<file path="config.mk">
export PLATFORM = ihp-sg13g2
export DESIGN_NAME = flash_adc_encoder
export DESIGN_NICKNAME = d
export VERILOG_FILES = /design/src/rtl/adc_pkg.sv /design/src/rtl/therm_bubble_encoder.sv /design/src/rtl/flash_adc_encoder.sv
export SDC_FILE = /design/constraint.sdc
export NUM_CORES = 1
export LEC_CHECK = 0
export ABC_AREA = 1
export BUFFER_PORTS_ARGS = -buffer_cell sg13g2_buf_2
export CAP_MARGIN = 20
export CORE_MARGIN = 20
export CORE_UTILIZATION = 59
export CTS_CLUSTER_DIAMETER = 30
export DETAILED_ROUTE_END_ITERATION = 10
export PLACE_DENSITY = 0.82
export SLEW_MARGIN = 20
export SYNTH_ARGS = -nofsm -noshare
export SYNTH_HDL_FRONTEND = slang
export SYNTH_HIERARCHICAL = 1
export SYNTH_SLANG_ARGS = --single-unit
</file>
<file path="constraint.sdc">
create_clock -name clk -period 2.2 [get_ports clk]
set_input_delay 0.44 -clock clk [delete_from_list [all_inputs] [get_ports clk]]
set_output_delay 0.44 -clock clk [all_outputs]
set_load 0.01 [all_outputs]
</file>
<file path="src/rtl/adc_pkg.sv">
// Shared types and constants for the flash ADC digital back end.
package adc_pkg;

  typedef enum logic [1:0] {
    IDLE = 2'd0,
    ACQ  = 2'd1,
    OUT  = 2'd2
  } adc_state_e;

  localparam int THERM_BITS_DEF = 16;
  localparam int AVG_LOG2_DEF   = 2;

  function automatic int clog2(input int value);
    int r;
    int v;
    r = 0;
    v = value - 1;
    while (v > 0) begin
      r++;
      v = v >> 1;
    end
    return r;
  endfunction

endpackage

</file>
<file path="src/rtl/therm_bubble_encoder.sv">
// Combinational bubble repair (3-input majority) and thermometer-to-binary encode.
module therm_bubble_encoder
  import adc_pkg::*;
#(
  parameter int  THERM_BITS = THERM_BITS_DEF,
  localparam int OUT_BITS   = clog2(THERM_BITS)
) (
  input  logic [THERM_BITS-1:0] t,
  output logic [OUT_BITS-1:0]   sample,
  output logic                  all_ones,
  output logic                  all_zeros,
  output logic                  err
);

  logic [THERM_BITS+1:0] tp;
  logic [THERM_BITS-1:0] c;
  logic [OUT_BITS:0]     ones;

  // Below the lowest comparator reads as 1, above the highest as 0.
  assign tp = {1'b0, t, 1'b1};

  for (genvar i = 0; i < THERM_BITS; i++) begin : g_maj
    assign c[i] = (tp[i] & tp[i+1]) | (tp[i] & tp[i+2]) | (tp[i+1] & tp[i+2]);
  end

  always_comb begin
    ones = '0;
    for (int i = 0; i < THERM_BITS; i++) ones = ones + (OUT_BITS+1)'(c[i]);
  end

  assign sample    = (ones == '0) ? '0 : OUT_BITS'(ones - (OUT_BITS+1)'(1));
  assign all_ones  = &c;
  assign all_zeros = ~|c;
  assign err       = (c != t);

endmodule

</file>
<file path="src/rtl/flash_adc_encoder.sv">
// Flash ADC back end: input synchroniser, encode register, burst averaging FSM.
module flash_adc_encoder
  import adc_pkg::*;
#(
  parameter int  THERM_BITS  = THERM_BITS_DEF,
  parameter int  AVG_LOG2    = AVG_LOG2_DEF,
  parameter int  SYNC_STAGES = 2,
  localparam int OUT_BITS    = clog2(THERM_BITS)
) (
  input  logic                  clk,
  input  logic                  reset,
  input  logic                  start,
  input  logic                  cont,
  input  logic [THERM_BITS-1:0] therm_in,
  output logic [OUT_BITS-1:0]   code,
  output logic                  code_valid,
  output logic                  busy,
  output logic                  overrange,
  output logic                  underrange,
  output logic                  bubble_err
);

  localparam int ACC_W = OUT_BITS + AVG_LOG2;
  localparam int CNT_W = (AVG_LOG2 > 0) ? AVG_LOG2 : 1;
  localparam logic [CNT_W-1:0] CNT_LAST = CNT_W'((1 << AVG_LOG2) - 1);

  logic [SYNC_STAGES-1:0][THERM_BITS-1:0] sync_q;
  logic [OUT_BITS-1:0] enc_sample, e_sample;
  logic enc_ones, enc_zeros, enc_err;
  logic e_ones, e_zeros, e_err;

  adc_state_e state, state_nxt;
  logic [CNT_W-1:0] cnt;
  logic [ACC_W-1:0] acc;
  logic ovr_acc, und_acc, err_acc;
  logic acc_clr, acc_en, out_load;

  // Free-running synchroniser; index 0 is the capture flop.
  always_ff @(posedge clk or posedge reset)
    if (reset) sync_q <= '0;
    else       sync_q <= {sync_q[SYNC_STAGES-2:0], therm_in};

  therm_bubble_encoder #(.THERM_BITS(THERM_BITS)) u_enc (
    .t         (sync_q[SYNC_STAGES-1]),
    .sample    (enc_sample),
    .all_ones  (enc_ones),
    .all_zeros (enc_zeros),
    .err       (enc_err)
  );

  always_ff @(posedge clk or posedge reset)
    if (reset) begin
      e_sample <= '0;
      e_ones   <= 1'b0;
      e_zeros  <= 1'b0;
      e_err    <= 1'b0;
    end else begin
      e_sample <= enc_sample;
      e_ones   <= enc_ones;
      e_zeros  <= enc_zeros;
      e_err    <= enc_err;
    end

  always_ff @(posedge clk or posedge reset)
    if (reset) state <= IDLE;
    else       state <= state_nxt;

  always_comb begin
    state_nxt = state;
    case (state)
      IDLE:    if (start || cont) state_nxt = ACQ;
      ACQ:     if (cnt == CNT_LAST) state_nxt = OUT;
      OUT:     state_nxt = cont ? ACQ : IDLE;
      default: state_nxt = IDLE;
    endcase
  end

  always_comb begin
    acc_clr  = 1'b0;
    acc_en   = 1'b0;
    out_load = 1'b0;
    busy     = 1'b0;
    case (state)
      IDLE: acc_clr = start | cont;
      ACQ: begin
        acc_en = 1'b1;
        busy   = 1'b1;
      end
      OUT: begin
        out_load = 1'b1;
        busy     = 1'b1;
        acc_clr  = cont;
      end
      default: ;
    endcase
  end

  always_ff @(posedge clk or posedge reset)
    if (reset) begin
      acc     <= '0;
      cnt     <= '0;
      ovr_acc <= 1'b0;
      und_acc <= 1'b0;
      err_acc <= 1'b0;
    end else if (acc_clr) begin
      acc     <= '0;
      cnt     <= '0;
      ovr_acc <= 1'b0;
      und_acc <= 1'b0;
      err_acc <= 1'b0;
    end else if (acc_en) begin
      acc     <= acc + ACC_W'(e_sample);
      cnt     <= cnt + CNT_W'(1);
      ovr_acc <= ovr_acc | e_ones;
      und_acc <= und_acc | e_zeros;
      err_acc <= err_acc | e_err;
    end

  // Results hold between bursts; only the strobe is cleared every cycle.
  always_ff @(posedge clk or posedge reset)
    if (reset) begin
      code       <= '0;
      code_valid <= 1'b0;
      overrange  <= 1'b0;
      underrange <= 1'b0;
      bubble_err <= 1'b0;
    end else begin
      code_valid <= out_load;
      if (out_load) begin
        code       <= acc[ACC_W-1:AVG_LOG2];
        overrange  <= ovr_acc;
        underrange <= und_acc;
        bubble_err <= err_acc;
      end
    end

endmodule

</file>
==> results of run 1 <==
-- registers in the layout, indices dropped and copies added (netlist names) --
| name | cells |
|---|---|
| acc | 6 |
| bubble_err | 1 |
| cnt | 2 |
| code | 4 |
| code_valid | 1 |
| e_err | 1 |
| e_ones | 1 |
| e_sample | 4 |
| e_zeros | 1 |
| err_acc | 1 |
| overrange | 1 |
| ovr_acc | 1 |
| state | 2 |
| sync_q | 32 |
| und_acc | 1 |
| underrange | 1 |
-- routing by layer --
| layer | track usage (%) | up-vias | share of wire (%) |
|---|---|---|---|
| Metal3 | 10.27 | 28 | 42 |
| Metal5 | 0 | - | 0 |
| Metal4 | 0 | 0 | 1.9 |
| Metal2 | 16.85 | 1077 | 56 |
| Metal1 | - | 1359 | - |
-- logic make-up after synthesis --
| group | after synthesis | synth area share [%] |
|---|---|---|
| AO/OA/AOI/OAI | 55 | 9.570 |
| XOR/XNOR | 8 | 2.077 |
| buffers and inverters | 65 | 6.717 |
| flip-flops | 60 | 52.56 |
| multiplexers | 3 | 0.9734 |
| AND/OR/NAND/NOR | 184 | 28.10 |
-- per-stage QoR --
step                instance area [µm²]  utilization, %  std cells
floorplan                          5592               -        375
global placement                   5911           64.51        412
detailed placement                 5911           64.51        412
CTS                                6325           69.03        433
global route                       6436           70.24        439
finish                             6436           70.24        439
-- cells in the mapped netlist, types with 2 or more instances --
master | n | share of area [%]
inv_1 | 55 | 5.4
nor3_1 | 2 | 0.32
nand2_1 | 72 | 9.3
xor2_1 | 3 | 0.78
mux2_1 | 3 | 0.97
buf_1 | 2 | 0.26
o21ai_1 | 17 | 2.8
nor2_1 | 26 | 3.4
nand3_1 | 34 | 5.5
inv_2 | 7 | 0.91
nor2_2 | 7 | 1.4
dfrbpq_1 | 60 | 53
a21oi_2 | 5 | 1.3
xnor2_1 | 5 | 1.3
and2_1 | 3 | 0.49
a21oi_1 | 29 | 4.7
nand2_2 | 26 | 5.1
nand2b_1 | 5 | 0.81
a22oi_1 | 3 | 0.58
nand4_1 | 3 | 0.58
-- cell usage in the layout, fill, tap and decap left out, types with 10 or more instances in the layout --
cell type and instances:
nand3_1 34, a21oi_1 28, nor2_1 24, buf_2 28, nand2_1 64, dfrbpq_1 50
dfrbpq_2 10, nand2_2 34, buf_1 17, o21ai_1 17, inv_1 57, buf_8 16
-- power by group --
group          internal, mW  total [mW]  switching [mW]
Combinational         0.331       0.849           0.518
Sequential             1.78        1.87          0.0864
Clock                 0.551       0.848           0.297
Total                  2.66        3.57           0.902
-- area by class of cell --
class,instances,area [µm²]
flip-flops and latches,60,2957
fillers,430,2727
multi-input cells,250,2322
clock buffers,17,391.9
repair buffers,45,377.4
inverters,63,364.7
clock inverters,4,21.77
-- worst max-delay path, delay by kind of cell, from the launching register on --
kind | cells | cell delay (ps)
buf+inv | 5 | 300
flops | 1 | 220
compound gates | 1 | 90
simple gates | 13 | 1000
xor+xnor | 2 | 290
-- worst paths after layout --
check / start / to / slack (ps) / depth (start not counted)
min in group asynchronous: reset / sync_q[2] / 390 / 2
hold reg to reg: sync_q[7] / sync_q[23] / 190 / 0
max in group asynchronous: reset / overrange / 1240 / 4
hold / removal: sync_q[7] / sync_q[23] / 190 / 0
setup reg to reg: sync_q[19] / e_zeros / 190 / 21
setup / recovery: sync_q[19] / e_zeros / 190 / 21
-- timing repair --
action                     CTS  global route
setup endpoints to repair    0             5
setup buffers                0             6
gates resized for setup      0            24
==> qor.csv, run 1 <==
metric,value,unit
status,"finished, violations left",
violations,max-fanout violations,
min_period,2008,ps
core,9163,µm²
yosysUniqueCellTypes,28,
drt_first_pass_iters,4,
routed_wirelength,8582,µm
path_clk_slew,30,ps
routed-wl-metal4,162,µm
synth_flop_cell,dfrbpq_1,
clock_latency,320,ps
drive_gt1_share,26.65,%
hold_path.class,reg2reg,
syn_area,5592,µm²
area_growth,15.09,%
cp_cell_sequence,nand2_2 > nand2_2 > nand2b_2 > inv_2 > nand3_1 > nand3_1 > inv_1 > a21oi_2 > xnor2_1 > xnor2_1 > nand2_2 > nand3_1 > nand2_2 > nor2_2 > inv_2 > nand2_2 > nand2_2 > nand2_2 > nand4_1 > buf_1 > inv_1,
ir_drop,0.01481,V
ys_ff_latch,60,
post-route-period-util,91.29,%
seq_area_frac_synth,52.56,%
grt_antenna_before_repair,0,
slew_headroom,86.06,%
tap_cells,0,
std_cell_rows,25,
wl_per_cell,19.55,µm
worstSetupEndpointType,flip-flop,
worst_ep_arrival_time,2220,ps
final_net_count,457,
cts_tree,done,
power_leakage,214.0,nW
critPathLaunchType,flip-flop,
drv_fanout,1,
max_freq,497.9,MHz
wl_metal3,3583,µm
skew,4.499,ps
cp.required,2410,ps
cp_slowest_cell,dfrbpq_2,
dpl.hpwl,6581,µm
drv_cap,0,
tns,0,ps
clock_path_buffers,2,
slew_viol_final,0,
drcViolationCount,0,
grt_pass1_wl,14250,µm
vias,2464,
clock_sinks,60,
grt_pass1_vias,2516,
drt_iter0_markers,193,
ys_warn_count,4,
hold_viol,0,
antenna-diode-count,0,
routed_via_density,5.613,
numCtsBuffers,17,
gp_congestion,0.4946,
ant_nets,0,
syn_avg_cell_area,14.91,µm²
setup_viol,0,
crit_top_cell,nand2_2,
crit_fanout,6,
synthCells,375,
die_y,137.4,µm
io_buffers,28,
grt_max_degree,17,
io_pins,29,
die_w,137.4,µm
start_util,61.03,%
syn_nets,395,
max_stage_delay,220,ps
track_usage,6.573,%
worst_pin_slew,349.6,ps
dp_slack,175.8,ps
setup_ws,191.6,ps
clock_tree.htree_level_count,4,
hold_buffers,0,
wl_metal2,4836,µm
grt_overflow_total,0,
powerDensity,554.0,nW/µm²
die_area,18870,µm²
total_power,3.566,mW
worst_hold_slack,188.9,ps
crit_type,reg2reg,
cts-root-buf,buf_4,
No activity file was read; power rests on OpenSTA's default activity.
==> inputs of run 2 (changes only) <==
RECOVER_POWER = 100   (was unset)
clock period = 2.03 ns   (was 2.2 ns; I/O delays follow)
==> qor.csv, run 2 (same netlist as run 1, synthesis figures left out) <==
metric,value,unit,change
ant_nets,0,,unchanged
cts-root-buf,buf_4,,
crit_fanout,5,,-1
hold_path_end,sync_q[0],,
violations,"max-fanout violations, negative setup slack",,
powerDensity,599.9,nW/µm²,+8.3%
final_net_count,467,,+2.2%
gp_congestion,0.4935,,-0.22%
track_usage,6.393,%,-0.18 points
drive_gt1_share,24.05,%,-2.6 points
path_delay_family,simple AND/OR/NAND/NOR gates,,
slew_headroom,86.71,%,+0.65 points
start_util,61.03,%,unchanged
routed_via_density,5.612,,about the same
slew_viol_final,0,,unchanged
grt_antenna_before_repair,0,,unchanged
critPathLaunchType,flip-flop,,
r2r-end,e_zeros,,
core,9163,µm²,unchanged
antenna-diode-count,0,,unchanged
routed_wirelength,8572,µm,-0.12%
clock_sinks,60,,unchanged
io_pins,29,,unchanged
grt_max_degree,17,,unchanged
dp_cells,412,,unchanged
rsz0062_at_grt,true,,
crit_type,reg2reg,,
grt_pass1_vias,2465,,-2.0%
status,"finished, violations left",,
crit_top_cell,nand2_2,,
tap_cells,0,,unchanged
layout.cells.non_filler,449,,+2.3%
min_period,2078,ps,+69.15 ps
drcViolationCount,0,,unchanged
cts_tree,done,,
cp_slowest_cell,dfrbpq_2,,
skew,4.579,ps,+0.07918 ps
reg2reg_slack,-50,ps,-240 ps
largest_reg_flops,32,,unchanged
die_w,137.4,µm,unchanged
min_from,therm_in[0],,
numCtsBuffers,17,,unchanged
drv_cap,0,,unchanged
worst_ep_arrival_time,2290,ps,+70 ps
setup_viol,3,,+3
drt_iter0_markers,184,,-4.7%
dpl.hpwl,6226,µm,-5.4%
hold_buffers,0,,unchanged
grt_pass1_wl,13770,µm,-3.4%
dp_slack,-5.158,ps,-180.9 ps
wl_per_cell,19.09,µm,-2.3%
regMostFlops,sync_q,,
die_y,137.4,µm,unchanged
post-route-period-util,102.3,%,+11 points
crit_buf_inv,6,,+1
vias,2520,,+2.3%
clock_tree.htree_level_count,4,,unchanged
clock_latency,330,ps,about the same
r2r_start,sync_q[30],,
drv_fanout,1,,unchanged
die_area,18870,µm²,unchanged
min_path_cells,1,,+1
hold_viol,0,,unchanged
area_growth,16.06,%,
final_cell_mix,"nand2_1 (65), inv_1 (58), dfrbpq_1 (49)",,
io_buffers,28,,unchanged
max_stage_delay,210,ps,about the same
path_clk_slew,30,ps,about the same
max_freq,481.3,MHz,-3.3%
ir_drop,0.01553,V,+4.8%
mostFrequentLayoutCell,nand2_1,,
cp.required,2240,ps,-170 ps
top_regs,"sync_q: 32 flops, acc: 6 flops",,
std_cell_rows,25,,unchanged
drt_first_pass_iters,4,,unchanged
worstSetupEndpointType,flip-flop,,
clock_path_buffers,2,,unchanged
worst_pin_slew,333.3,ps,-16.33 ps
hold_path.class,in2reg,,
power_leakage,210.3,nW,-1.7%
grt_overflow_total,0,,unchanged
setup_ws,-47.54,ps,-239.1 ps
cp_cell_sequence,buf_1 > nor2_1 > a21oi_1 > inv_1 > nand3_1 > a21oi_2 > nor2_1 > inv_1 > nand3_1 > nand2_1 > nand2_1 > nand3_1 > nand2_2 > nor2_2 > inv_2 > nand2_2 > nand2_2 > nand2_2 > nand4_1 > buf_1 > inv_1,,
worst-r2r-cell-count,21,,unchanged
-- run 2: cell count changes in the layout (fill, tap and decap cells not counted) --
cell / before / now
buf_1: 17 / 35
buf_2: 28 / 20
dfrbpq_1: 50 / 49
dfrbpq_2: 10 / 11
inv_1: 57 / 58
inv_2: 9 / 8
nand2_1: 64 / 65
nand2_2: 34 / 33
-- run 2: layout make-up --
type | instances | area, µm²
Fill cell | 433 | 2673
Clock inverter | 4 | 21.77
Clock buffer | 17 | 391.9
Timing Repair Buffer | 55 | 435.5
Multi-Input combinational cell | 250 | 2319
Sequential cell | 60 | 2959
Inverter | 63 | 362.9
-- run 2: timing repair --
item / in CTS / in global routing
resized for setup: 3 / 22
setup buffers: 5 / 12
pin swaps: 1 / 16
endpoints found under the setup margin: 2 / 6
-- run 2: routing by layer --
layer	track usage (%)	routed length (µm)	vias up
Metal5	0	0	-
Metal3	9.880	3500	54
Metal2	16.53	4792	1083
Metal4	0	279	0
Metal1	-	-	1383
-- run 2: how the worst max path moves through the flow --
stage / from / endpoint / slack [ps] / depth (start not counted)
after floorplan: sync_q[27] / e_sample[0] / 300 / 20
after global placement: sync_q[27] / e_sample[3] / 80 / 19
after detailed placement: sync_q[27] / e_sample[2] / -5 / 19
after CTS: sync_q[30] / e_sample[3] / 6 / 19
after global routing: sync_q[30] / e_sample[1] / -230 / 20
final: sync_q[30] / e_zeros / -50 / 21
-- run 2: through the flow --
stage	hold slack (ps)	area, µm²	power (mW)	util, %	TNS, ps
after floorplan	183.6	5592	2.693	-	0
after global placement	183.7	5913	2.893	64.53	0
after detailed placement	184.2	5913	2.925	64.53	-8.849
after CTS	146.4	6374	3.873	69.56	0
after global routing	129.6	6490	4.091	70.83	-993.5
final	164.7	6490	3.893	70.83	-100.3
-- run 2: report_power, final --
part | internal [mW] | total, mW | switching (mW)
Clock | 0.598 | 0.916 | 0.319
Combinational | 0.365 | 0.952 | 0.587
Sequential | 1.93 | 2.03 | 0.0940
Total | 2.89 | 3.89 | 1.00
==> inputs of run 3 (changes only) <==
CORE_UTILIZATION = 60   (was 59)
CTS_BUF_LIST = sg13g2_buf_16   (was unset)
PLACE_DENSITY = 0.83   (was 0.82)
clock period = 2.4 ns   (was 2.03 ns; I/O delays follow)
==> qor.csv, run 3 (same netlist as run 1, synthesis figures left out) <==
metric,value,unit,change
die_w,136.5,µm,-0.59%
slew_headroom,87.30,%,+0.59 points
min_period,2095,ps,+17.17 ps
worstSetupEndpointType,flip-flop,,
cp-endpoint,e_sample[1],,
die_y,136.5,µm,-0.59%
nFillCells,334,,-23%
clock_path_buffers,2,,unchanged
largest_reg_flops,32,,unchanged
mostFrequentLayoutCell,nand2_1,,
grt_pass1_wl,14810,µm,+7.6%
track_usage,7.398,%,+1.0 points
top_regs,"sync_q: 32 flops, acc: 6 flops",,
hold_path.class,reg2reg,,
cts_tree,done,,
grt_antenna_before_repair,0,,unchanged
crit_fanout,7,,+2
power.share.combinational,19.9,%,-4.6 points
hold_buffers,0,,unchanged
tap_cells,0,,unchanged
numCtsBuffers,17,,unchanged
crit_path_start,sync_q[24],,
drv_cap,0,,unchanged
start_util,64.21,%,+3.2 points
core,8709,µm²,-5.0%
ant_nets,0,,unchanged
io_buffers,28,,unchanged
violations,max-fanout violations,,
clock_tree.htree_level_count,4,,unchanged
seq_power_share,44.2,%,-7.8 points
routed_via_density,5.840,,+4.1%
vias,2523,,+0.12%
grt_pass1_vias,2517,,+2.1%
worst_ep_arrival_time,2190,ps,-100 ps
cts-root-buf,buf_16,,
switchingPower,0.9288,mW,-7.1%
powerDensity,579.7,nW/µm²,-3.4%
final_cell_mix,"nand2_1 (74), dfrbpq_1 (60), inv_1 (59)",,
switching_share,24.04,%,-1.6 points
drive_gt1_share,18.29,%,-5.8 points
routed_wirelength,9078,µm,+5.9%
setup_ws,305.3,ps,+352.8 ps
max_freq,477.4,MHz,-0.82%
area_growth,19.21,%,
r2r-end,e_sample[1],,
drcViolationCount,0,,unchanged
post-route-period-util,87.28,%,-15 points
clock_latency,210,ps,-120 ps
hold_viol,0,,unchanged
skew,6.270,ps,+1.692 ps
slew_viol_final,0,,unchanged
io_pins,29,,unchanged
antenna-diode-count,0,,unchanged
drv_fanout,1,,unchanged
path_clk_slew,20,ps,about the same
worst-r2r-cell-count,20,,-4.8%
regMostFlops,sync_q,,
clock_sinks,60,,unchanged
critPathLaunchType,flip-flop,,
std_cell_rows,24,,-4.0%
grt_overflow_total,0,,unchanged
r2r_start,sync_q[24],,
drt_iter0_markers,196,,+6.5%
dp_slack,400.0,ps,+405.1 ps
internal-power,2.935,mW,+1.4%
ir_drop,0.005054,V,-67%
grt_max_degree,17,,unchanged
cp.required,2490,ps,+250 ps
crit_type,reg2reg,,
cts_resized,0,,-3
setup_viol,0,,-3
rsz0062_at_grt,false,,
p_clk_share,35.9,%,+12 points
status,"finished, violations left",,
cts_setup_buffers,0,,-5
power_leakage,188.4,nW,-10%
worst_pin_slew,318.4,ps,-14.83 ps
die_area,18640,µm²,-1.2%
min_from,sync_q[5],,
gp_congestion,0.4988,,+1.1%
drt_first_pass_iters,4,,unchanged
final_net_count,450,,-3.6%
dpl.hpwl,6563,µm,+5.4%
wl_per_cell,21.01,µm,+10%
tns,0,ps,+100.3 ps
reg2reg_slack,310,ps,+350 ps
## run 3: cell count changes in the layout (fill, tap and decap cells not counted), sizes merged
cell / before / now
buf: 72 / 55
## run 3: worst min path at each step
stage	cells past startpoint	end
global placement	0	sync_q[31]
finish	0	sync_q[21]
CTS	0	sync_q[21]
detailed placement	0	sync_q[23]
floorplan	0	sync_q[16]
global route	0	sync_q[21]
## run 3: worst max-delay path: stages (launching register included)
cell	delay [ps]
dfrbpq_1	240
nor2_1	200
inv_1	70
nand2_1	60
nand2_1	80
nand3_1	60
nand2_1	100
a21oi_2	130
xnor2_1	140
xnor2_1	150
nand2_1	100
nand3_1	70
nand2_2	60
nor2_2	90
inv_2	50
nand2_2	30
nand2_2	50
nand2_2	50
nand4_1	160
nand2_1	60
inv_1	30
## run 3: layout make-up
cell class | instances | area, µm² | area share, %
clock buffers | 17 | 771.1 | 11.57
clock inverters | 4 | 21.77 | 0.3266
inverters | 63 | 361.1 | 5.416
multi-input cells | 250 | 2266 | 34.00
flip-flops and latches | 60 | 2939 | 44.09
repair buffers | 38 | 306.6 | 4.600
## run 3: per-layer routing
layer   vias to the layer above  wire (µm)  global-route usage (%)
Metal4                        4        405                  0.3078
Metal5                        -         28                       0
Metal2                     1102       5051                   19.62
Metal3                       58       3593                   10.77
Metal1                     1359          -                       -
## run 3: power groups by stage
stage	clock network (mW)	registers, mW	logic [mW]
after floorplan	0	1.71	0.565
after global placement	0	1.71	0.732
after detailed placement	0	1.72	0.773
after CTS	1.41	1.71	0.790
after global routing	1.44	1.72	0.863
final	1.39	1.71	0.768
## run 3: stage by stage
step	instances	cell area, µm²	utilization (%)	hold slack, ps	total power, mW
after floorplan	375	5592	-	183.6	2.278
after detailed placement	411	5913	67.90	184.2	2.491
after CTS	432	6706	77.00	189.5	3.907
final	432	6666	76.54	186.2	3.864
after global placement	411	5913	67.90	184.1	2.443
after global routing	432	6666	76.54	192.7	4.027
